File: src/rtl/spi_txn_sched.sv
`default_nettype none
// ============================================================================
//  Module      : spi_txn_sched
//  Description : Two-requester round-robin scheduler in front of a single SPI
//                main. Grants one requester at a time, configures the SPI
//                mode for one cycle, streams the requested number of bytes,
//                guards the transfer with a watchdog and enforces an idle gap
//                with chip-select released between transactions.
//  Revision    : 1.0 - initial release
// ============================================================================
module spi_txn_sched #(
    parameter int LEN_W   = 4,
    parameter int GAP_CYC = 2,
    parameter int TIMEOUT = 64
) (
    input  logic                 i_clk,
    input  logic                 i_rst,
    // requester side
    input  logic [1:0]           i_req,
    input  logic [3:0]           i_req_mode,
    input  logic [2*LEN_W-1:0]   i_req_len,
    input  logic [15:0]          i_req_tx_byte,
    output logic [1:0]           o_grant,
    output logic [1:0]           o_byte_ack,
    output logic [1:0]           o_rx_valid,
    output logic [7:0]           o_rx_byte,
    output logic [1:0]           o_done,
    output logic [1:0]           o_err,
    output logic                 o_busy,
    // SPI main side
    output logic                 o_spi_com_start,
    output logic                 o_spi_mode_sel,
    output logic [1:0]           o_spi_mode,
    output logic [7:0]           o_spi_tx_byte,
    input  logic                 i_spi_tx_done,
    input  logic                 i_spi_rx_done,
    input  logic [7:0]           i_spi_rx_byte
);

    // ------------------------------------------------------------------
    // Constants
    // ------------------------------------------------------------------
    localparam logic [1:0] c_ST_IDLE = 2'd0;
    localparam logic [1:0] c_ST_CFG  = 2'd1;
    localparam logic [1:0] c_ST_XFER = 2'd2;
    localparam logic [1:0] c_ST_GAP  = 2'd3;

    localparam int c_WD_W  = $clog2(TIMEOUT + 1);
    localparam int c_GAP_W = $clog2(GAP_CYC + 1);

    // Watchdog fires when the count that is about to be reached equals TIMEOUT,
    // so the error pulse lands exactly TIMEOUT cycles after XFER entry.
    localparam logic [c_WD_W-1:0]  c_WD_LAST  = c_WD_W'(TIMEOUT - 1);
    localparam logic [c_GAP_W-1:0] c_GAP_LAST = c_GAP_W'(GAP_CYC - 1);
    localparam logic [LEN_W-1:0]   c_LEN_ONE  = LEN_W'(1);
    localparam logic [LEN_W-1:0]   c_LEN_ZERO = '0;

    // ------------------------------------------------------------------
    // Registers
    // ------------------------------------------------------------------
    logic [1:0]         r_state;
    logic [1:0]         r_grant;
    logic               r_rr_last;      // index of the requester granted last
    logic [LEN_W-1:0]   r_rem;          // bytes still to be received
    logic [c_WD_W-1:0]  r_wdog;
    logic [c_GAP_W-1:0] r_gap_cnt;
    logic               r_tx_done_dly;
    logic               r_rx_done_dly;
    logic [1:0]         r_byte_ack;
    logic [1:0]         r_rx_valid;
    logic [7:0]         r_rx_byte;
    logic [1:0]         r_done;
    logic [1:0]         r_err;
    logic               r_com_start;
    logic               r_mode_sel;
    logic [1:0]         r_spi_mode;

    // ------------------------------------------------------------------
    // Combinational helpers
    // ------------------------------------------------------------------
    logic               w_pick1;
    logic [1:0]         w_win;
    logic [1:0]         w_win_mode;
    logic [LEN_W-1:0]   w_win_len;
    logic               w_tx_rise;
    logic               w_rx_rise;
    logic [7:0]         w_tx_byte;

    // Round-robin pick: requester 1 wins when alone, or on a tie when
    // requester 0 was the previous owner.
    always_comb begin
        w_pick1    = i_req[1] & (~i_req[0] | ~r_rr_last);
        w_win      = w_pick1 ? 2'b10 : 2'b01;
        w_win_mode = w_pick1 ? i_req_mode[3:2] : i_req_mode[1:0];
        w_win_len  = w_pick1 ? i_req_len[2*LEN_W-1:LEN_W] : i_req_len[LEN_W-1:0];
    end

    // Byte-done events are 0->1 transitions against the registered copies.
    always_comb begin
        w_tx_rise = i_spi_tx_done & ~r_tx_done_dly;
        w_rx_rise = i_spi_rx_done & ~r_rx_done_dly;
    end

    // TX byte follows the current owner's byte with no register stage.
    always_comb begin
        w_tx_byte = 8'h00;
        if (r_grant[0]) begin
            w_tx_byte = i_req_tx_byte[7:0];
        end else if (r_grant[1]) begin
            w_tx_byte = i_req_tx_byte[15:8];
        end
    end

    // Scheduler state machine with all outputs registered.
    always_ff @(posedge i_clk) begin
        if (i_rst) begin
            r_state       <= c_ST_IDLE;
            r_grant       <= 2'b00;
            r_rr_last     <= 1'b1;
            r_rem         <= '0;
            r_wdog        <= '0;
            r_gap_cnt     <= '0;
            r_tx_done_dly <= 1'b0;
            r_rx_done_dly <= 1'b0;
            r_byte_ack    <= 2'b00;
            r_rx_valid    <= 2'b00;
            r_rx_byte     <= 8'h00;
            r_done        <= 2'b00;
            r_err         <= 2'b00;
            r_com_start   <= 1'b0;
            r_mode_sel    <= 1'b0;
            r_spi_mode    <= 2'b00;
        end else begin
            r_tx_done_dly <= i_spi_tx_done;
            r_rx_done_dly <= i_spi_rx_done;

            // single-cycle pulses default low
            r_byte_ack <= 2'b00;
            r_rx_valid <= 2'b00;
            r_done     <= 2'b00;
            r_err      <= 2'b00;

            case (r_state)
                c_ST_IDLE: begin
                    if (|i_req) begin
                        r_grant    <= w_win;
                        r_rem      <= w_win_len;
                        r_spi_mode <= w_win_mode;
                        r_mode_sel <= 1'b1;
                        r_state    <= c_ST_CFG;
                    end
                end

                c_ST_CFG: begin
                    r_mode_sel <= 1'b0;
                    r_wdog     <= '0;
                    r_gap_cnt  <= '0;
                    if (r_rem != c_LEN_ZERO) begin
                        r_com_start <= 1'b1;
                        r_state     <= c_ST_XFER;
                    end else begin
                        // empty transaction completes without touching the bus
                        r_done  <= r_grant;
                        r_state <= c_ST_GAP;
                    end
                end

                c_ST_XFER: begin
                    if (w_tx_rise) begin
                        r_byte_ack <= r_grant;
                    end
                    if (w_rx_rise) begin
                        r_rx_byte  <= i_spi_rx_byte;
                        r_rx_valid <= r_grant;
                        r_rem      <= r_rem - c_LEN_ONE;
                        r_wdog     <= '0;
                        if (r_rem == c_LEN_ONE) begin
                            r_com_start <= 1'b0;
                            r_done      <= r_grant;
                            r_gap_cnt   <= '0;
                            r_state     <= c_ST_GAP;
                        end
                    end else if (r_wdog == c_WD_LAST) begin
                        r_com_start <= 1'b0;
                        r_err       <= r_grant;
                        r_gap_cnt   <= '0;
                        r_state     <= c_ST_GAP;
                    end else begin
                        r_wdog <= r_wdog + 1'b1;
                    end
                end

                c_ST_GAP: begin
                    // owner keeps the grant until the gap has elapsed
                    if (r_gap_cnt == c_GAP_LAST) begin
                        r_rr_last <= r_grant[1];
                        r_grant   <= 2'b00;
                        r_state   <= c_ST_IDLE;
                    end else begin
                        r_gap_cnt <= r_gap_cnt + 1'b1;
                    end
                end

                default: begin
                    r_state <= c_ST_IDLE;
                end
            endcase
        end
    end

    // ------------------------------------------------------------------
    // Output mapping
    // ------------------------------------------------------------------
    assign o_grant         = r_grant;
    assign o_byte_ack      = r_byte_ack;
    assign o_rx_valid      = r_rx_valid;
    assign o_rx_byte       = r_rx_byte;
    assign o_done          = r_done;
    assign o_err           = r_err;
    assign o_busy          = (r_state != c_ST_IDLE);
    assign o_spi_com_start = r_com_start;
    assign o_spi_mode_sel  = r_mode_sel;
    assign o_spi_mode      = r_spi_mode;
    assign o_spi_tx_byte   = w_tx_byte;

endmodule
`default_nettype wire

File: config.mk
export PLATFORM = asap7
export DESIGN_NAME = spi_txn_sched
export DESIGN_NICKNAME = d
export VERILOG_FILES = /design/src/rtl/spi_txn_sched.sv
export SDC_FILE = /design/constraint.sdc
export NUM_CORES = 1
export LEC_CHECK = 0
export BUFFER_PORTS_ARGS = -buffer_cell BUFx4_ASAP7_75t_R
export CAP_MARGIN = 20
export CORE_UTILIZATION = 35
export CORNER = TC
export DETAILED_ROUTE_END_ITERATION = 6
export SLEW_MARGIN = 30
export SYNTH_ARGS = -nofsm -noshare
export SYNTH_HDL_FRONTEND = slang
export SYNTH_SLANG_ARGS = --single-unit
export TNS_END_PERCENT = 1
File: constraint.sdc
# times in ps, capacitances in fF
create_clock -name i_clk -period 498 [get_ports i_clk]
set_input_delay 74.7 -clock i_clk [delete_from_list [all_inputs] [get_ports i_clk]]
set_output_delay 74.7 -clock i_clk [all_outputs]
set_load 10 [all_outputs]
==> impl_metrics.py, run 1 <==
metrics = {
    "critical_path": {
        "path_cells": "INVx1, AND2x2, AO22x1, BUFx4",
        "critPathLaunchType": "flop",
        "reg2reg_from": "r_state[0]",
        "critical_path_buf_inv_count": 2,
        "crit_required_ps": 423,
        "crit_family": "flip-flops",
        "critPathLaunch": "o_grant[1]",
        "r2r_slack_ps": 188,
        "end_kind": "output pin",
        "path_max_fanout": 8,
        "slowest_delay_ps": 83,
        "critPathArrivalTime_ps": 260,
        "crit_slowest_cell": "DFFHQNx1",
        "critPathKind": "flop to output pin",
    },
    "placed_design": {
        "dpl_cell_area_sq_um": 37.8,
        "place_congestion": 0.496,
        "port_buffers": 72,
        "dp_hpwl_um": 485,
        "placed_cells": 362,
        "pre_cts_ws_ps": 187,
    },
    "final_layout": {
        "finalInstanceArea_sq_um": 38.7,
        "diodes": 0,
        "area_growth_pct": 32.7,
        "fin_cells": 370,
        "multi_input_area_sq_um": 14.9,
        "seqCellArea_sq_um": 11.7,
        "num-fill-cells": 419,
        "final_util_pct": 47.8,
        "nets": 345,
        "layout-drive-gt1-share_pct": 45.4,
    },
    "sta": {
        "skew_ps": 4.28,
        "worst_hold_slack_ps": 45.8,
        "fin_crit_sh_pct": 67.2,
        "worst_pin_slew_ps": 125,
        "final_max_slew_viol_count": 0,
        "grt_setup_unrepaired": "false",
        "setup_violations": 0,
        "hold_viol": 0,
        "maxSlewHeadroom_pct": 61.1,
        "fmax_mhz": 2990,
        "fin_crit_ps": 335,
        "setup_slack_ps": 163,
        "finalSetupTns_ps": 0,
    },
    "detailed_routing": {
        "drc_errors": 0,
        "wirelength_um": 609,
        "vias": 2196,
        "wl_per_cell_um": 1.65,
        "viasPerCell": 5.94,
        "drt-pass1-iter-count": 3,
        "drt.antenna.violating_nets": 0,
        "drtIter0Drc": 55,
    },
    "logic_synthesis": {
        "syn_nets": 273,
        "netlist_area_sq_um": 29.1,
        "ys_types": 33,
        "syn_area_per_cell_sq_um": 0.126,
        "async_flop_share_pct": 0,
        "synth-seq-area-share_pct": 40.0,
        "synth_warnings": 1,
        "synth_flop_cell": "DFFHQNx1",
        "synth_seq_cells": 40,
        "syn_inst": 231,
    },
    "clock_network": {
        "clk_latency_ps": 53,
        "path_clk_slew_ps": 37,
        "postCtsSetupBuffers": 0,
        "post_cts_resized": 0,
        "cts_hold_buf": 0,
        "cts_buffers": 5,
        "cts_tree": "built",
        "htreeDepth": 2,
        "clock_sinks": 40,
        "cts-root-buf": "BUFx2",
        "cts.path.max_buffers": 2,
    },
    "floorplan": {
        "dieArea_sq_um": 124,
        "start_util_pct": 36.0,
        "rows": 33,
        "die_y_um": 11.1,
        "die_w_um": 11.1,
        "ioPinCount": 73,
        "core-area_sq_um": 80.8,
    },
    "global_routing": {
        "grt_max_degree": 21,
        "grt_pass1_wl_um": 974,
        "grt_pass1_vias": 2135,
        "grt_util_all_layers_pct": 6.03,
        "grt.overflow.total": 0,
    },
    "pwr": {
        "leakage_nw": 36.4,
        "power-per-cell-area_nw_per_um2": 8820,
        "total_power_mw": 0.341,
        "peakVddDrop_mv": 1.75,
    },
    "outcome": {
        "status": "finished, final reports clean",
    },
    "worst_hold_path": {
        "worstHoldStart": "i_spi_tx_done",
        "holdCritPathClass": "primary input to flop",
    },
    "run": {
        "cap_violations": 0,
    },
}
==> power breakdown <==
part	total (mW)	internal, mW	switching, mW
sequential	0.129	0.114	0.0144
combinational	0.151	0.0657	0.0852
clock	0.0614	0.0306	0.0308
==> cell usage after synthesis, types with 3 or more instances <==
cell       n  share of area [%]
INVx1     44                6.6
DFFHQNx1  40                 40
AND2x2    16                4.8
OA211x2   15                6.0
OR3x1     15                4.5
NOR2x1     9                2.7
OR2x2      9                2.7
AO21x1     8                2.4
AO22x1     8                3.6
NAND2x1    8                2.4
AND3x1     7                2.1
OA21x2     7                2.5
AND4x1     5                1.8
BUFx2      5                1.3
AO32x1     4                1.6
OAI21x1    4                1.6
AO221x1    3                1.5
XNOR2x2    3                1.7
XOR2x2     3                1.7
==> sequential cells by signal, summed over array words and instances, names as in the netlist <==
register / count
o_rx_byte: 8
r_wdog: 7
r_rem: 4
o_byte_ack: 2
o_done: 2
o_err: 2
o_grant: 2
o_rx_valid: 2
o_spi_mode: 2
r_gap_cnt: 2
r_state: 2
o_spi_com_start: 1
o_spi_mode_sel: 1
r_rr_last: 1
r_rx_done_dly: 1
r_tx_done_dly: 1
==> worst paths after layout <==
path	end	depth (start not counted)
worst min-delay path	r_tx_done_dly	2
worst max register to register	r_rem[3]	5
worst min register to register	o_byte_ack[0]	1
worst max-delay path	o_spi_tx_byte[3]	4
==> metal layers <==
| metal | GRT usage, % | wire length [um] | vias to the layer above |
|---|---|---|---|
| M1 | - | - | 929 |
| M2 | 13.7 | 253 | 1102 |
| M3 | 10.8 | 257 | 129 |
| M4 | 2.94 | 65 | 36 |
| M5 | 2.10 | 32 | 0 |
| M6 | 0 | 0 | 0 |
| M7 | 0 | 0 | - |
==> worst register-to-register path: stages (launching register included) <==
cell and delay [ps]:
DFFHQNx1 108, INVx1 31, OR3x1 72, AND2x2 47, NOR2x1 16, AO32x1 26
==> cells in the final DEF (no fill, tap or decap), drive strengths merged, types with 2 or more instances in the layout <==
master	count
OA211	15
OR3	16
OR2	9
INV	44
OR4	3
AOI21	2
BUF	80
AO221	3
AOI221	2
OAI21	4
AO22	9
NAND2	8
AO21	8
OA21	7
DFFHQN	40
NOR2	9
AND2	16
XNOR2	4
AND4	5
AO32	4
NAND3	2
XOR2	3
AND3	8
==> area by class of cell <==
| type | count | share of cell area, % |
|---|---|---|
| inverters | 44 | 4.98 |
| repair buffers | 72 | 19.0 |
| flip-flops and latches | 40 | 30.2 |
| well taps | 66 | 4.98 |
| clock buffers | 8 | 2.30 |
| multi-input cells | 140 | 38.6 |
==> logic make-up (layout without fill, tap and decap cells) <==
group	after synthesis	in the layout	share of synthesized area (%)
AND/OR/NAND/NOR	77	77	24.3
AO/OA/AOI/OAI	56	56	23.0
buffers and inverters	51	124	8.76
flip-flops	40	40	40.0
XOR/XNOR	7	7	3.90
No activity file was read; power rests on OpenSTA's default activity.
==> run 2: changes to the inputs <==
==> constraint.sdc (replaced) <==
# times in ps, capacitances in fF
create_clock -name i_clk -period 280 [get_ports i_clk]
set_input_delay 42 -clock i_clk [delete_from_list [all_inputs] [get_ports i_clk]]
set_output_delay 42 -clock i_clk [all_outputs]
set_load 10 [all_outputs]
==> run 2 against run 1 <==
Die area stayed put. Worst setup slack worse by 150 ps. Cell area is 2.4% higher. Clock skew is 0.13 ps lower. Critical path depth is 2 higher. Combinational power is 93% higher. Sequential power is 70% higher. Core utilization is 1.1 points higher. Cell count is 3.2% higher. Via count is 1.2% higher. Worst hold slack worse by 32 ps.
==> impl_metrics.py, run 2 (synthesis results as in run 1) <==
metrics = {
    "placed_design": {
        "place_congestion": 0.498,
        "port_buffers": 72,
        "dp_hpwl_um": 490,
    },
    "critical_path": {
        "crit_required_ps": 322,
        "path_cells": "OR5x1, OR3x2, OA211x2, BUFx3, XNOR2x1, AND2x2",
        "critPathLaunchType": "flop",
        "critPathArrivalTime_ps": 313,
        "critical_path_buf_inv_count": 1,
        "path_max_fanout": 7,
        "crit_family": "simple AND/OR/NAND/NOR gates",
        "crit_slowest_cell": "DFFHQNx1",
        "slowest_delay_ps": 62,
        "critPathKind": "flop to flop",
        "end_kind": "flop",
    },
    "sta": {
        "final_max_slew_viol_count": 0,
        "grt_setup_unrepaired": "false",
        "setup_violations": 0,
        "skew_ps": 4.15,
        "worst_hold_slack_ps": 13.9,
        "maxSlewHeadroom_pct": 79.7,
        "finalSetupTns_ps": 0,
        "fin_crit_ps": 271,
        "hold_viol": 0,
        "fin_crit_sh_pct": 96.7,
        "worst_pin_slew_ps": 65.0,
        "fmax_mhz": 3690,
    },
    "worst_hold_path": {
        "holdCritPathClass": "primary input to flop",
    },
    "outcome": {
        "status": "finished, final reports clean",
    },
    "floorplan": {
        "core-area_sq_um": 80.8,
        "ioPinCount": 73,
        "dieArea_sq_um": 124,
        "rows": 33,
        "die_w_um": 11.1,
        "die_y_um": 11.1,
        "start_util_pct": 36.0,
    },
    "clock_network": {
        "path_clk_slew_ps": 35,
        "clock_sinks": 40,
        "cts_tree": "built",
        "cts-root-buf": "BUFx2",
        "cts_hold_buf": 0,
        "clk_latency_ps": 52,
        "cts_buffers": 5,
        "htreeDepth": 2,
        "cts.path.max_buffers": 2,
    },
    "global_routing": {
        "grt_pass1_wl_um": 993,
        "grt.overflow.total": 0,
        "grt_pass1_vias": 2111,
        "grt_max_degree": 18,
        "grt_util_all_layers_pct": 6.16,
    },
    "detailed_routing": {
        "wirelength_um": 613,
        "viasPerCell": 5.82,
        "drc_errors": 0,
        "wl_m3_um": 258,
        "wl_per_cell_um": 1.60,
        "wl_m4_um": 52,
        "drt-pass1-iter-count": 3,
        "drt.antenna.violating_nets": 0,
        "top_layer_used": "M5",
        "drtIter0Drc": 49,
        "wl_m2_um": 269,
        "vias": 2223,
    },
    "final_layout": {
        "area_growth_pct": 35.9,
        "layout_common_cells": "BUFx4 (72), INVx1 (43), DFFHQNx1 (39)",
        "layout-drive-gt1-share_pct": 48.1,
        "nets": 358,
        "largest_reg_flops": 8,
        "final_common_cell": "BUFx4",
        "diodes": 0,
    },
    "pwr": {
        "peakVddDrop_mv": 3.66,
        "power-per-cell-area_nw_per_um2": 15100,
        "intPower_mw": 0.367,
        "pwr-share-seq_pct": 36.5,
        "leakage_nw": 38.2,
        "p_sw_mw": 0.232,
        "netSwitchingFraction_pct": 38.8,
        "power.share.combinational_pct": 48.6,
        "clockPowerShare_pct": 14.9,
    },
    "run": {
        "cap_violations": 0,
    },
}
## run 2: cell type report
type	count	area (sq um)
multi-input combinational	140	14.9
clock buffer	7	0.642
inverter	44	1.94
tap	66	1.92
timing repair buffer	85	8.49
sequential	40	11.7
fill	422	41.2
## run 2: path summary, 6_finish.rpt
kind | depth (start not counted) | slack [ps] | endpoint | from
min reg2reg | 1 | 54 | o_byte_ack[0] | r_tx_done_dly
max reg2reg | 6 | 9 | r_wdog[1] | r_wdog[4]
max | 6 | 9 | r_wdog[1] | r_wdog[4]
min | 2 | 14 | r_tx_done_dly | i_spi_tx_done
## run 2: routing by layer
| metal | up-vias | track usage [%] |
|---|---|---|
| M1 | 953 | - |
| M7 | - | 0 |
| M6 | 0 | 0 |
| M4 | 34 | 2.74 |
| M2 | 1130 | 14.6 |
| M3 | 106 | 10.7 |
| M5 | 0 | 2.20 |
## run 2: through the flow
step	worst slack, ps	instance area, sq um	std cells	util (%)	power, mW
after detailed placement	11.6	38.7	373	47.9	0.516
after CTS	9.13	39.6	382	49.0	0.602
final	9.19	39.6	382	49.0	0.599
after floorplan	0.993	29.1	231	-	0.447
after global placement	14.0	38.7	373	47.9	0.515
after global routing	0.737	39.6	382	49.0	0.618
## run 2: timing repair
action                                  in CTS  in global routing
setup buffers                                2                  0
endpoints found under the setup margin       8                  0
gates resized for setup                      2                  0
## run 2: power by group through the flow
stage	registers, mW	clock network, mW	logic, mW
floorplan	0.227	0	0.220
global placement	0.227	0	0.288
detailed placement	0.227	0	0.288
CTS	0.219	0.0905	0.293
global route	0.220	0.0951	0.303
finish	0.219	0.0895	0.291
